<file path="src/rtl/apb_fanout_if.sv">
// rtl/apb_fanout_if.sv - upstream APB port plus N-way downstream APB fan-out bundle
interface apb_fanout_if #(
    parameter int N_SLAVES = 4,
    parameter int ADDR_W   = 32,
    parameter int DATA_W   = 32
);
    localparam int STRB_W = DATA_W / 8;

    logic [ADDR_W-1:0]          s_paddr;
    logic                       s_psel;
    logic                       s_penable;
    logic                       s_pwrite;
    logic [DATA_W-1:0]          s_pwdata;
    logic [STRB_W-1:0]          s_pstrb;
    logic [2:0]                 s_pprot;
    logic [DATA_W-1:0]          s_prdata;
    logic                       s_pready;
    logic                       s_pslverr;

    logic [ADDR_W-1:0]          m_paddr;
    logic [N_SLAVES-1:0]        m_psel;
    logic                       m_penable;
    logic                       m_pwrite;
    logic [DATA_W-1:0]          m_pwdata;
    logic [STRB_W-1:0]          m_pstrb;
    logic [2:0]                 m_pprot;
    logic [N_SLAVES*DATA_W-1:0] m_prdata;
    logic [N_SLAVES-1:0]        m_pready;
    logic [N_SLAVES-1:0]        m_pslverr;

    // Fan-out block's view: APB slave upstream, APB master downstream.
    modport slave (
        input  s_paddr, s_psel, s_penable, s_pwrite, s_pwdata, s_pstrb, s_pprot,
        output s_prdata, s_pready, s_pslverr,
        output m_paddr, m_psel, m_penable, m_pwrite, m_pwdata, m_pstrb, m_pprot,
        input  m_prdata, m_pready, m_pslverr
    );

    // Environment view: drives the upstream request and the downstream responses.
    modport master (
        output s_paddr, s_psel, s_penable, s_pwrite, s_pwdata, s_pstrb, s_pprot,
        input  s_prdata, s_pready, s_pslverr,
        input  m_paddr, m_psel, m_penable, m_pwrite, m_pwdata, m_pstrb, m_pprot,
        output m_prdata, m_pready, m_pslverr
    );
endinterface

</file>
<file path="src/rtl/apb_fanout.sv">
// rtl/apb_fanout.sv - APB 1:N fan-out with region decode, registered requests and stall timeout
module apb_fanout #(
    parameter int                N_SLAVES  = 4,
    parameter int                ADDR_W    = 32,
    parameter int                DATA_W    = 32,
    parameter int                REGION_W  = 12,
    parameter logic [ADDR_W-1:0] BASE_ADDR = '0,
    parameter int                TIMEOUT   = 255
) (
    input  logic        clk,
    input  logic        rst,
    apb_fanout_if.slave bus
);
    localparam int IDX_W  = (N_SLAVES > 1) ? $clog2(N_SLAVES) : 1;
    localparam int HI_LSB = REGION_W + IDX_W;
    localparam int CNT_W  = (TIMEOUT > 1) ? $clog2(TIMEOUT) : 1;
    localparam logic [N_SLAVES-1:0] ONE_HOT0 = 1;

    typedef enum logic [1:0] {IDLE, SETUP, ACCESS, RESP} state_t;

    state_t           state;
    logic [IDX_W-1:0] lat_idx;
    logic [CNT_W-1:0] cnt;

    logic [IDX_W-1:0]  dec_idx;
    logic              dec_hit;
    logic              dec_mapped;
    logic              sel_ready;
    logic              sel_err;
    logic [DATA_W-1:0] sel_rdata;
    logic              timeout_hit;

    assign dec_idx    = bus.s_paddr[REGION_W +: IDX_W];
    assign dec_hit    = bus.s_paddr[ADDR_W-1:HI_LSB] == BASE_ADDR[ADDR_W-1:HI_LSB];
    assign dec_mapped = dec_hit && ({1'b0, dec_idx} < (IDX_W+1)'(N_SLAVES));

    assign sel_ready = bus.m_pready[lat_idx];
    assign sel_err   = bus.m_pslverr[lat_idx];
    assign sel_rdata = bus.m_prdata[lat_idx*DATA_W +: DATA_W];

    // Counter holds the number of wait cycles already spent in ACCESS.
    assign timeout_hit = (TIMEOUT != 0) && (cnt == CNT_W'(TIMEOUT - 1));

    always_ff @(posedge clk or posedge rst) begin
        if (rst) begin
            state         <= IDLE;
            lat_idx       <= '0;
            cnt           <= '0;
            bus.s_prdata  <= '0;
            bus.s_pready  <= 1'b0;
            bus.s_pslverr <= 1'b0;
            bus.m_paddr   <= '0;
            bus.m_psel    <= '0;
            bus.m_penable <= 1'b0;
            bus.m_pwrite  <= 1'b0;
            bus.m_pwdata  <= '0;
            bus.m_pstrb   <= '0;
            bus.m_pprot   <= '0;
        end else begin
            case (state)
                IDLE: begin
                    if (bus.s_psel && !bus.s_penable) begin
                        bus.m_paddr  <= bus.s_paddr;
                        bus.m_pwrite <= bus.s_pwrite;
                        bus.m_pwdata <= bus.s_pwdata;
                        bus.m_pstrb  <= bus.s_pstrb;
                        bus.m_pprot  <= bus.s_pprot;
                        lat_idx      <= dec_idx;
                        if (dec_mapped) begin
                            state      <= SETUP;
                            bus.m_psel <= ONE_HOT0 << dec_idx;
                        end else begin
                            // Nothing downstream to ask: answer with an error right away.
                            state         <= RESP;
                            bus.s_pready  <= 1'b1;
                            bus.s_pslverr <= 1'b1;
                            bus.s_prdata  <= '0;
                        end
                    end
                end
                SETUP: begin
                    state         <= ACCESS;
                    bus.m_penable <= 1'b1;
                    cnt           <= '0;
                end
                ACCESS: begin
                    if (sel_ready) begin
                        state         <= RESP;
                        bus.m_psel    <= '0;
                        bus.m_penable <= 1'b0;
                        bus.s_pready  <= 1'b1;
                        bus.s_pslverr <= sel_err;
                        bus.s_prdata  <= bus.m_pwrite ? '0 : sel_rdata;
                    end else if (timeout_hit) begin
                        state         <= RESP;
                        bus.m_psel    <= '0;
                        bus.m_penable <= 1'b0;
                        bus.s_pready  <= 1'b1;
                        bus.s_pslverr <= 1'b1;
                        bus.s_prdata  <= '0;
                    end else begin
                        cnt <= cnt + 1'b1;
                    end
                end
                RESP: begin
                    state         <= IDLE;
                    bus.s_pready  <= 1'b0;
                    bus.s_pslverr <= 1'b0;
                    bus.s_prdata  <= '0;
                end
                default: state <= IDLE;
            endcase
        end
    end
endmodule

</file>
<file path="src/flat_wrapper.sv">
// flat-port wrapper written by rule: the top's interface ports become plain ports
module apb_fanout_flat 
#(
    parameter int                N_SLAVES  = 4,
    parameter int                ADDR_W    = 32,
    parameter int                DATA_W    = 32,
    parameter int                REGION_W  = 12,
    parameter logic [ADDR_W-1:0] BASE_ADDR = '0,
    parameter int                TIMEOUT   = 255
)
  (clk, rst, bus_s_paddr, bus_s_psel, bus_s_penable, bus_s_pwrite, bus_s_pwdata, bus_s_pstrb, bus_s_pprot, bus_s_prdata, bus_s_pready, bus_s_pslverr, bus_m_paddr, bus_m_psel, bus_m_penable, bus_m_pwrite, bus_m_pwdata, bus_m_pstrb, bus_m_pprot, bus_m_prdata, bus_m_pready, bus_m_pslverr);
  apb_fanout_if #(.N_SLAVES(N_SLAVES), .ADDR_W(ADDR_W), .DATA_W(DATA_W)) bus_i ();
  input  logic clk;
  input  logic rst;
  input wire logic [$bits(bus_i.s_paddr)-1:0] bus_s_paddr;
  input wire logic [$bits(bus_i.s_psel)-1:0] bus_s_psel;
  input wire logic [$bits(bus_i.s_penable)-1:0] bus_s_penable;
  input wire logic [$bits(bus_i.s_pwrite)-1:0] bus_s_pwrite;
  input wire logic [$bits(bus_i.s_pwdata)-1:0] bus_s_pwdata;
  input wire logic [$bits(bus_i.s_pstrb)-1:0] bus_s_pstrb;
  input wire logic [$bits(bus_i.s_pprot)-1:0] bus_s_pprot;
  output wire logic [$bits(bus_i.s_prdata)-1:0] bus_s_prdata;
  output wire logic [$bits(bus_i.s_pready)-1:0] bus_s_pready;
  output wire logic [$bits(bus_i.s_pslverr)-1:0] bus_s_pslverr;
  output wire logic [$bits(bus_i.m_paddr)-1:0] bus_m_paddr;
  output wire logic [$bits(bus_i.m_psel)-1:0] bus_m_psel;
  output wire logic [$bits(bus_i.m_penable)-1:0] bus_m_penable;
  output wire logic [$bits(bus_i.m_pwrite)-1:0] bus_m_pwrite;
  output wire logic [$bits(bus_i.m_pwdata)-1:0] bus_m_pwdata;
  output wire logic [$bits(bus_i.m_pstrb)-1:0] bus_m_pstrb;
  output wire logic [$bits(bus_i.m_pprot)-1:0] bus_m_pprot;
  input wire logic [$bits(bus_i.m_prdata)-1:0] bus_m_prdata;
  input wire logic [$bits(bus_i.m_pready)-1:0] bus_m_pready;
  input wire logic [$bits(bus_i.m_pslverr)-1:0] bus_m_pslverr;
  assign bus_i.s_paddr = bus_s_paddr;
  assign bus_i.s_psel = bus_s_psel;
  assign bus_i.s_penable = bus_s_penable;
  assign bus_i.s_pwrite = bus_s_pwrite;
  assign bus_i.s_pwdata = bus_s_pwdata;
  assign bus_i.s_pstrb = bus_s_pstrb;
  assign bus_i.s_pprot = bus_s_pprot;
  assign bus_s_prdata = bus_i.s_prdata;
  assign bus_s_pready = bus_i.s_pready;
  assign bus_s_pslverr = bus_i.s_pslverr;
  assign bus_m_paddr = bus_i.m_paddr;
  assign bus_m_psel = bus_i.m_psel;
  assign bus_m_penable = bus_i.m_penable;
  assign bus_m_pwrite = bus_i.m_pwrite;
  assign bus_m_pwdata = bus_i.m_pwdata;
  assign bus_m_pstrb = bus_i.m_pstrb;
  assign bus_m_pprot = bus_i.m_pprot;
  assign bus_i.m_prdata = bus_m_prdata;
  assign bus_i.m_pready = bus_m_pready;
  assign bus_i.m_pslverr = bus_m_pslverr;
  apb_fanout #(.N_SLAVES(N_SLAVES), .ADDR_W(ADDR_W), .DATA_W(DATA_W), .REGION_W(REGION_W), .BASE_ADDR(BASE_ADDR), .TIMEOUT(TIMEOUT)) u_core (.clk(clk), .rst(rst), .bus(bus_i));
endmodule
</file>
<file path="config.mk">
export PLATFORM = ihp-sg13g2
export DESIGN_NAME = apb_fanout_flat
export DESIGN_NICKNAME = d
export VERILOG_FILES = /design/src/rtl/apb_fanout_if.sv /design/src/rtl/apb_fanout.sv /design/src/flat_wrapper.sv
export SDC_FILE = /design/constraint.sdc
export NUM_CORES = 1
export LEC_CHECK = 0
export BUFFER_PORTS_ARGS = -buffer_cell sg13g2_buf_4
export CORE_ASPECT_RATIO = 0.7
export CORE_MARGIN = 20
export CORE_UTILIZATION = 43
export CTS_BUF_LIST = sg13g2_buf_16
export DETAILED_ROUTE_END_ITERATION = 8
export PLACE_DENSITY = 0.78
export SYNTH_ARGS = -nofsm -noshare
export SYNTH_HDL_FRONTEND = slang
export SYNTH_SLANG_ARGS = --single-unit
</file>
<file path="constraint.sdc">
create_clock -name clk -period 2.59 [get_ports clk]
set_input_delay 0.259 -clock clk [delete_from_list [all_inputs] [get_ports clk]]
set_output_delay 0.259 -clock clk [all_outputs]
set_load 0.01 [all_outputs]
</file>
==> results of run 1 <==
state kept, by name (all words and copies together) (netlist names):
register / flops
u_core.bus.m_paddr: 31
u_core.bus.m_pprot: 3
u_core.state: 2
u_core.bus.m_pwrite: 1
u_core.bus.s_pready: 1
u_core.bus.s_pslverr: 1
u_core.bus.m_pwdata: 32
u_core.bus.m_penable: 1
u_core.cnt: 8
u_core.bus.m_pstrb: 4
u_core.lat_idx: 1
u_core.bus.m_psel: 4
u_core.bus.s_prdata: 32
metal layers:
metal / GRT usage / wire length [um] / up-vias
Metal2: 0.266 / 17300 / 2360
Metal3: 0.151 / 12600 / 58
Metal1: - / - / 2558
Metal5: 0 / 0 / -
Metal4: 0.00252 / 490 / 0
logic make-up (layout without fill, tap and decap cells):
| group | count (synthesis) | in the layout | synth area share |
|---|---|---|---|
| compound gates | 59 | 59 | 0.0513 |
| flops | 121 | 121 | 0.553 |
| simple gates | 94 | 94 | 0.0792 |
| mux | 111 | 111 | 0.251 |
| buf+inv | 74 | 477 | 0.0650 |
power by group through the flow:
stage | clock [W] | combinational (W) | sequential, W
6_report | 0.00362 | 0.00291 | 0.00396
5_1_grt | 0.00374 | 0.00311 | 0.00402
4_1_cts | 0.00364 | 0.00295 | 0.00396
3_5_place_dp | 0 | 0.00293 | 0.00396
3_3_place_gp | 0 | 0.00286 | 0.00394
2_1_floorplan | 0 | 0.00166 | 0.00398
placed cells by master (no fill, tap or decap):
| cell | count |
|---|---|
| inv_1 | 48 |
| nand3_1 | 4 |
| o21ai_1 | 47 |
| nor3_2 | 3 |
| nor4_2 | 2 |
| buf_1 | 54 |
| inv_4 | 1 |
| nand3b_1 | 1 |
| or4_1 | 1 |
| or3_2 | 1 |
| a21oi_1 | 8 |
| mux2_1 | 77 |
| mux4_1 | 34 |
| a221oi_1 | 1 |
| nor2_1 | 7 |
| buf_2 | 2 |
| or3_1 | 1 |
| nor2b_1 | 7 |
| a22oi_1 | 1 |
| nand2b_1 | 5 |
| dfrbpq_1 | 121 |
| nor4_1 | 5 |
| and2_1 | 8 |
| buf_4 | 322 |
| buf_16 | 49 |
| nand2_1 | 40 |
| nor3_1 | 4 |
| or4_2 | 1 |
| or2_1 | 4 |
| a21o_1 | 2 |
| inv_2 | 1 |
through the flow:
step / util / hold WS [ns] / instances
after detailed placement: 0.635 / 0.295 / 806
after CTS: 0.728 / 0.146 / 862
after global placement: 0.635 / 0.290 / 806
after global routing: 0.728 / 0.141 / 862
after floorplan: - / 0.282 / 459
final: 0.728 / 0.170 / 862
Yosys cell counts, types with 7 or more instances:
master,n
o21ai_1,47
buf_2,10
mux4_1,34
mux2_1,77
dfrbpq_1,121
nor2_1,7
inv_1,41
nor2b_1,7
a21oi_1,8
buf_1,12
and2_1,8
nand2_1,40
worst reg2reg max path: stages, from the launching register on:
cell and delay [ns]:
dfrbpq_1 0.20, nand3_1 0.18, nor4_2 0.34, nor3_2 0.08, o21ai_1 0.32, buf_2 0.21, buf_1 0.19, o21ai_1 0.09
area by class of cell:
| class | count | area, um^2 | share of cell area |
|---|---|---|---|
| sequential | 121 | 5930 | 0.337 |
| clock inverter | 7 | 38.1 | 0.00216 |
| inverter | 43 | 241 | 0.0137 |
| timing repair buffer | 378 | 5080 | 0.289 |
| clock buffer | 49 | 2220 | 0.126 |
| multi-input combinational | 264 | 4090 | 0.232 |
final timing paths:
path	endpoint	cells past startpoint	startpoint
max	bus_m_paddr[12]	3	u_core.lat_idx[0]
min	u_core.bus.m_pwdata[10]	2	bus_s_pwdata[10]
max reg2reg	u_core.bus.s_prdata[16]	7	u_core.cnt[3]
min reg2reg	u_core.bus.s_prdata[0]	2	u_core.bus.s_prdata[0]
max in group asynchronous	u_core.bus.m_pwdata[21]	5	rst
min in group asynchronous	u_core.bus.m_paddr[24]	2	rst
==> results.yml, run 1 <==
sta:
  min_period_over_period: 0.689
  rsz0062_at_grt: "false"
  finalMaxSlewViolations: 0
  fin_skew_ns: 0.00391
  max_slew_margin: 0.834
  fmax_ghz: 0.560
  setup_viol: 0
  period_needed_ns: 1.79
  tightest_slew_ns: 0.417
  setup_ws_ns: 0.804
  drv_fanout: 1
  final.setup.tns_ns: 0
  finalHoldViolations: 0
worst_setup_path:
  rrSetupSlack_ns: 0.86
  critPathLaunchType: "flop"
  required_ns: 2.33
  critPathBufInv: 3
  cp_max_fo: 8
  cp.arrival_ns: 1.53
  slowest_stage: "buf_1"
  crit_family: "buffers and inverters"
  end_kind: "output port"
  cp_slowest_stage_delay_ns: 0.37
  crit_chain: "buf_1, buf_1, buf_4"
  crit_path_frequent_cell: "buf_1"
  critical_path_class: "reg2out"
die:
  core_area_um2: 24200
  start_util: 0.443
  io_pins: 323
  taps: 0
  die_w_um: 229
  fp-row-count: 34
  die_area_um2: 39400
  die_h_um: 172
drt:
  vias_per_cell: 5.77
  wl_per_cell_um: 35.2
  wirelength_mm: 30.3
  drtAntennaViolNets: 0
  drtIter0Drc: 257
  vias: 4976
  drc: 0
  drt_pass1_iterations: 4
placed_design:
  placed_cell_area_um2: 15300
  routabilityCongestion: 0.609
  place_ws_ns: 0.814
  port_buffers: 322
  dp_hpwl_mm: 25.1
synthesis:
  synthCells: 459
  yosys.area.top_type: "dfrbpq_1"
  yosys-top-cells-area: "dfrbpq_1, mux2_1, mux4_1, o21ai_1, nand2_1"
  synth_area_per_cell_um2: 23.3
  ys_seq_area_frac: 0.553
  yosysUniqueCellTypes: 31
  synth_top_area_share: 0.553
  yosys_register_bits: 121
  yosys_warnings: 1
  ys.flop_type: "dfrbpq_1"
  syn-num-nets: 671
  syn-cell-area_um2: 10700
clock_tree:
  hold_buffers: 0
  cts_tree: "done"
  numCtsBuffers: 49
  cts_max_level: 5
  postCtsSetupRepairBufs: 0
  cts.sinks: 121
  cts_root_buffer: "buf_16"
  cts_buffer_depth: 3
  clk_latency_ns: 0.28
  clk_pin_slew_worst_paths_ns: 0.02
  cts_resized: 0
power_and_ir_drop:
  power_density_nw_per_um2: 596
  swShare: 0.226
  p_comb_frac: 0.278
  power.share.clock: 0.345
  seqPwrFrac: 0.377
  internal_power_w: 0.00812
  leakage_nw: 623
  peakVddDrop_v: 0.00515
  switchingPower_w: 0.00237
  power.total_w: 0.0105
job:
  max_cap_violations: 0
run_status:
  status: "finished, violations left"
  failed_checks: "fanout limit"
global_routing:
  grt_pass1_vias: 5499
  grt_usage: 0.101
  grt_max_degree: 17
  grt_overflow: 0
  antenna_found_initial: 0
  grt_pass1_wl_mm: 43.9
final_layout:
  antenna_cells: 0
  nets: 1069
  fillers: 953
  area_growth_pct: 64.3
  fin_area_um2: 17600
  layout-drive-gt1-share: 0.443
worst_hold_path:
  hold_path_class: "in2reg"
(Power assumes the default switching activity.)
==> run 2: changes to the inputs <==
Settings changed: ABC_AREA set to 1, CORE_UTILIZATION 43 to 44, PLACE_DENSITY 0.78 to 0.79.
Clock period 2.59 ns to 1.63 ns, I/O delays scaled along.
==> results.yml, run 2 <==
placed_design:
  routabilityCongestion: 0.609
  placed_cell_area_um2: 16100
  post-place-cells: 1000
  dp_hpwl_mm: 27.2
  place_ws_ns: 0.207
  port_buffers: 322
die:
  core_area_um2: 24400
  start_util: 0.457
  die_area_um2: 39800
  fp-row-count: 34
  io_pins: 323
  taps: 0
  die_h_um: 173
  die_w_um: 230
sta:
  period_needed_ns: 1.46
  rsz0062_at_grt: "false"
  min_period_over_period: 0.893
  fin_skew_ns: 0.00820
  drv_fanout: 1
  finalMaxSlewViolations: 0
  setup_viol: 0
  tightest_slew_ns: 0.316
  final.setup.tns_ns: 0
  max_slew_margin: 0.874
  fmax_ghz: 0.687
  finalHoldViolations: 0
  setup_ws_ns: 0.174
power_and_ir_drop:
  peakVddDrop_v: 0.0113
  switchingPower_w: 0.00426
  internal_power_w: 0.0125
  swShare: 0.254
  p_comb_frac: 0.289
  seqPwrFrac: 0.367
  leakage_nw: 594
  power.share.clock: 0.344
  power_density_nw_per_um2: 914
worst_setup_path:
  endpoint: "u_core.bus.s_prdata[3]"
  rrSetupSlack_ns: 0.17
  cp_max_fo: 8
  cp.arrival_ns: 1.62
  rr_worst_depth: 8
  end_kind: "flop"
  required_ns: 1.79
  r2r_start: "u_core.lat_idx[0]"
  critical_path_class: "reg2reg"
  r2r_end: "u_core.bus.s_prdata[3]"
  startpoint: "u_core.lat_idx[0]"
  critPathLaunchType: "flop"
final_layout:
  reg_top3: "u_core.bus.m_pwdata (32), u_core.bus.s_prdata (32), u_core.bus.m_paddr (31)"
  layout-drive-gt1-share: 0.438
  stdcell_count: 1056
  nets: 1263
  mostFrequentLayoutCell: "buf_4"
  fin_area_um2: 18300
  area_growth_pct: 64.6
  final_cell_mix: "buf_4, nand2_1, dfrbpq_1, a21oi_1"
  antenna_cells: 0
  fillers: 985
drt:
  vias_per_cell: 5.48
  drtAntennaViolNets: 0
  drt_pass1_iterations: 4
  vias: 5791
  drc: 0
  wl_per_cell_um: 31.5
  wirelength_mm: 33.3
  drtIter0Drc: 229
synthesis:
  synth_top_area_share: 0.533
  yosysMostFrequentCell: "nand2_1"
  ys_seq_area_frac: 0.533
  synth_area_per_cell_um2: 17.5
  syn-num-nets: 848
  ys.flop_type: "dfrbpq_1"
  synth_common_cells: "nand2_1, dfrbpq_1, a21oi_1, nand2_2, mux2_1"
  yosysUniqueCellTypes: 22
  yosys_warnings: 1
  yosys.area.top_type: "dfrbpq_1"
  synthCells: 636
  yosys_register_bits: 121
  syn-cell-area_um2: 11100
  yosys-top-cells-area: "dfrbpq_1, mux2_1, nand2_1, nand2_2, a21oi_1"
clock_tree:
  postCtsSetupRepairBufs: 0
  cts_tree: "done"
  cts.sinks: 121
  hold_buffers: 0
  cts_resized: 0
  clk_pin_slew_worst_paths_ns: 0.02
  clk_latency_ns: 0.29
  numCtsBuffers: 49
  cts_max_level: 5
  cts_root_buffer: "buf_16"
  cts_buffer_depth: 3
run_status:
  failed_checks: "fanout limit"
  status: "finished, violations left"
job:
  max_cap_violations: 0
worst_hold_path:
  hold_path_class: "in2reg"
  min_path_cells: 2
global_routing:
  metal3_usage: 0.199
  grt_max_degree: 17
  use_metal2: 0.241
  grt_overflow: 0
  grt-busiest-layer: "Metal2"
  grt_pass1_vias: 6411
  antenna_found_initial: 0
  grt_pass1_wl_mm: 48.7
  grt_usage: 0.109
  metal4_usage: 0
## run 2: per-layer routing
metal   vias to the layer above  share of wire  wire [um]
Metal2                     2638           0.48      15900
Metal1                     3070              -          -
Metal3                       81           0.51      17000
Metal5                        -        0.00087         29
Metal4                        2          0.012        411
## run 2: metrics by stage
step	utilization	hold WS (ns)	power [W]
after floorplan	-	0.262	0.00873
after global placement	0.659	0.275	0.0109
after detailed placement	0.659	0.276	0.0110
after CTS	0.752	0.0376	0.0168
after global routing	0.752	0.0342	0.0175
final	0.752	0.0690	0.0167
## run 2: logic make-up after synthesis
group | share of synthesized area
mux | 0.104
flops | 0.533
simple gates | 0.202
compound gates | 0.103
buf+inv | 0.0577
## run 2: power groups by stage
stage	clock (W)	sequential [W]	combinational [W]
floorplan	0	0.00622	0.00251
global placement	0	0.00613	0.00475
detailed placement	0	0.00613	0.00484
CTS	0.00579	0.00615	0.00487
global route	0.00596	0.00623	0.00526
finish	0.00575	0.00614	0.00484
## run 2: worst min path at each step
stage,from,endpoint,slack [ns]
3_3_place_gp,u_core.cnt[6],u_core.cnt[6],0.28
6_report,bus_s_pwdata[23],u_core.bus.m_pwdata[23],0.07
4_1_cts,bus_s_paddr[6],u_core.bus.m_paddr[6],0.04
3_5_place_dp,u_core.cnt[6],u_core.cnt[6],0.28
2_1_floorplan,u_core.cnt[6],u_core.cnt[6],0.26
5_1_grt,bus_s_paddr[6],u_core.bus.m_paddr[6],0.03
## run 2: worst max-delay path, cell delays in order (launching register included)
cell,delay (ns)
dfrbpq_1,0.28
buf_1,0.20
buf_1,0.19
buf_1,0.18
buf_1,0.16
a21oi_1,0.09
a22oi_1,0.11
nand2_1,0.09
nand2_2,0.04
## run 2: final cells by class
| class | instances | area (um^2) | area share |
|---|---|---|---|
| clock buffers | 49 | 2220 | 0.121 |
| repair buffers | 404 | 5390 | 0.295 |
| inverters | 26 | 172 | 0.00941 |
| clock inverters | 7 | 38.1 | 0.00208 |
| multi-input cells | 449 | 4560 | 0.249 |
| flip-flops and latches | 121 | 5930 | 0.324 |
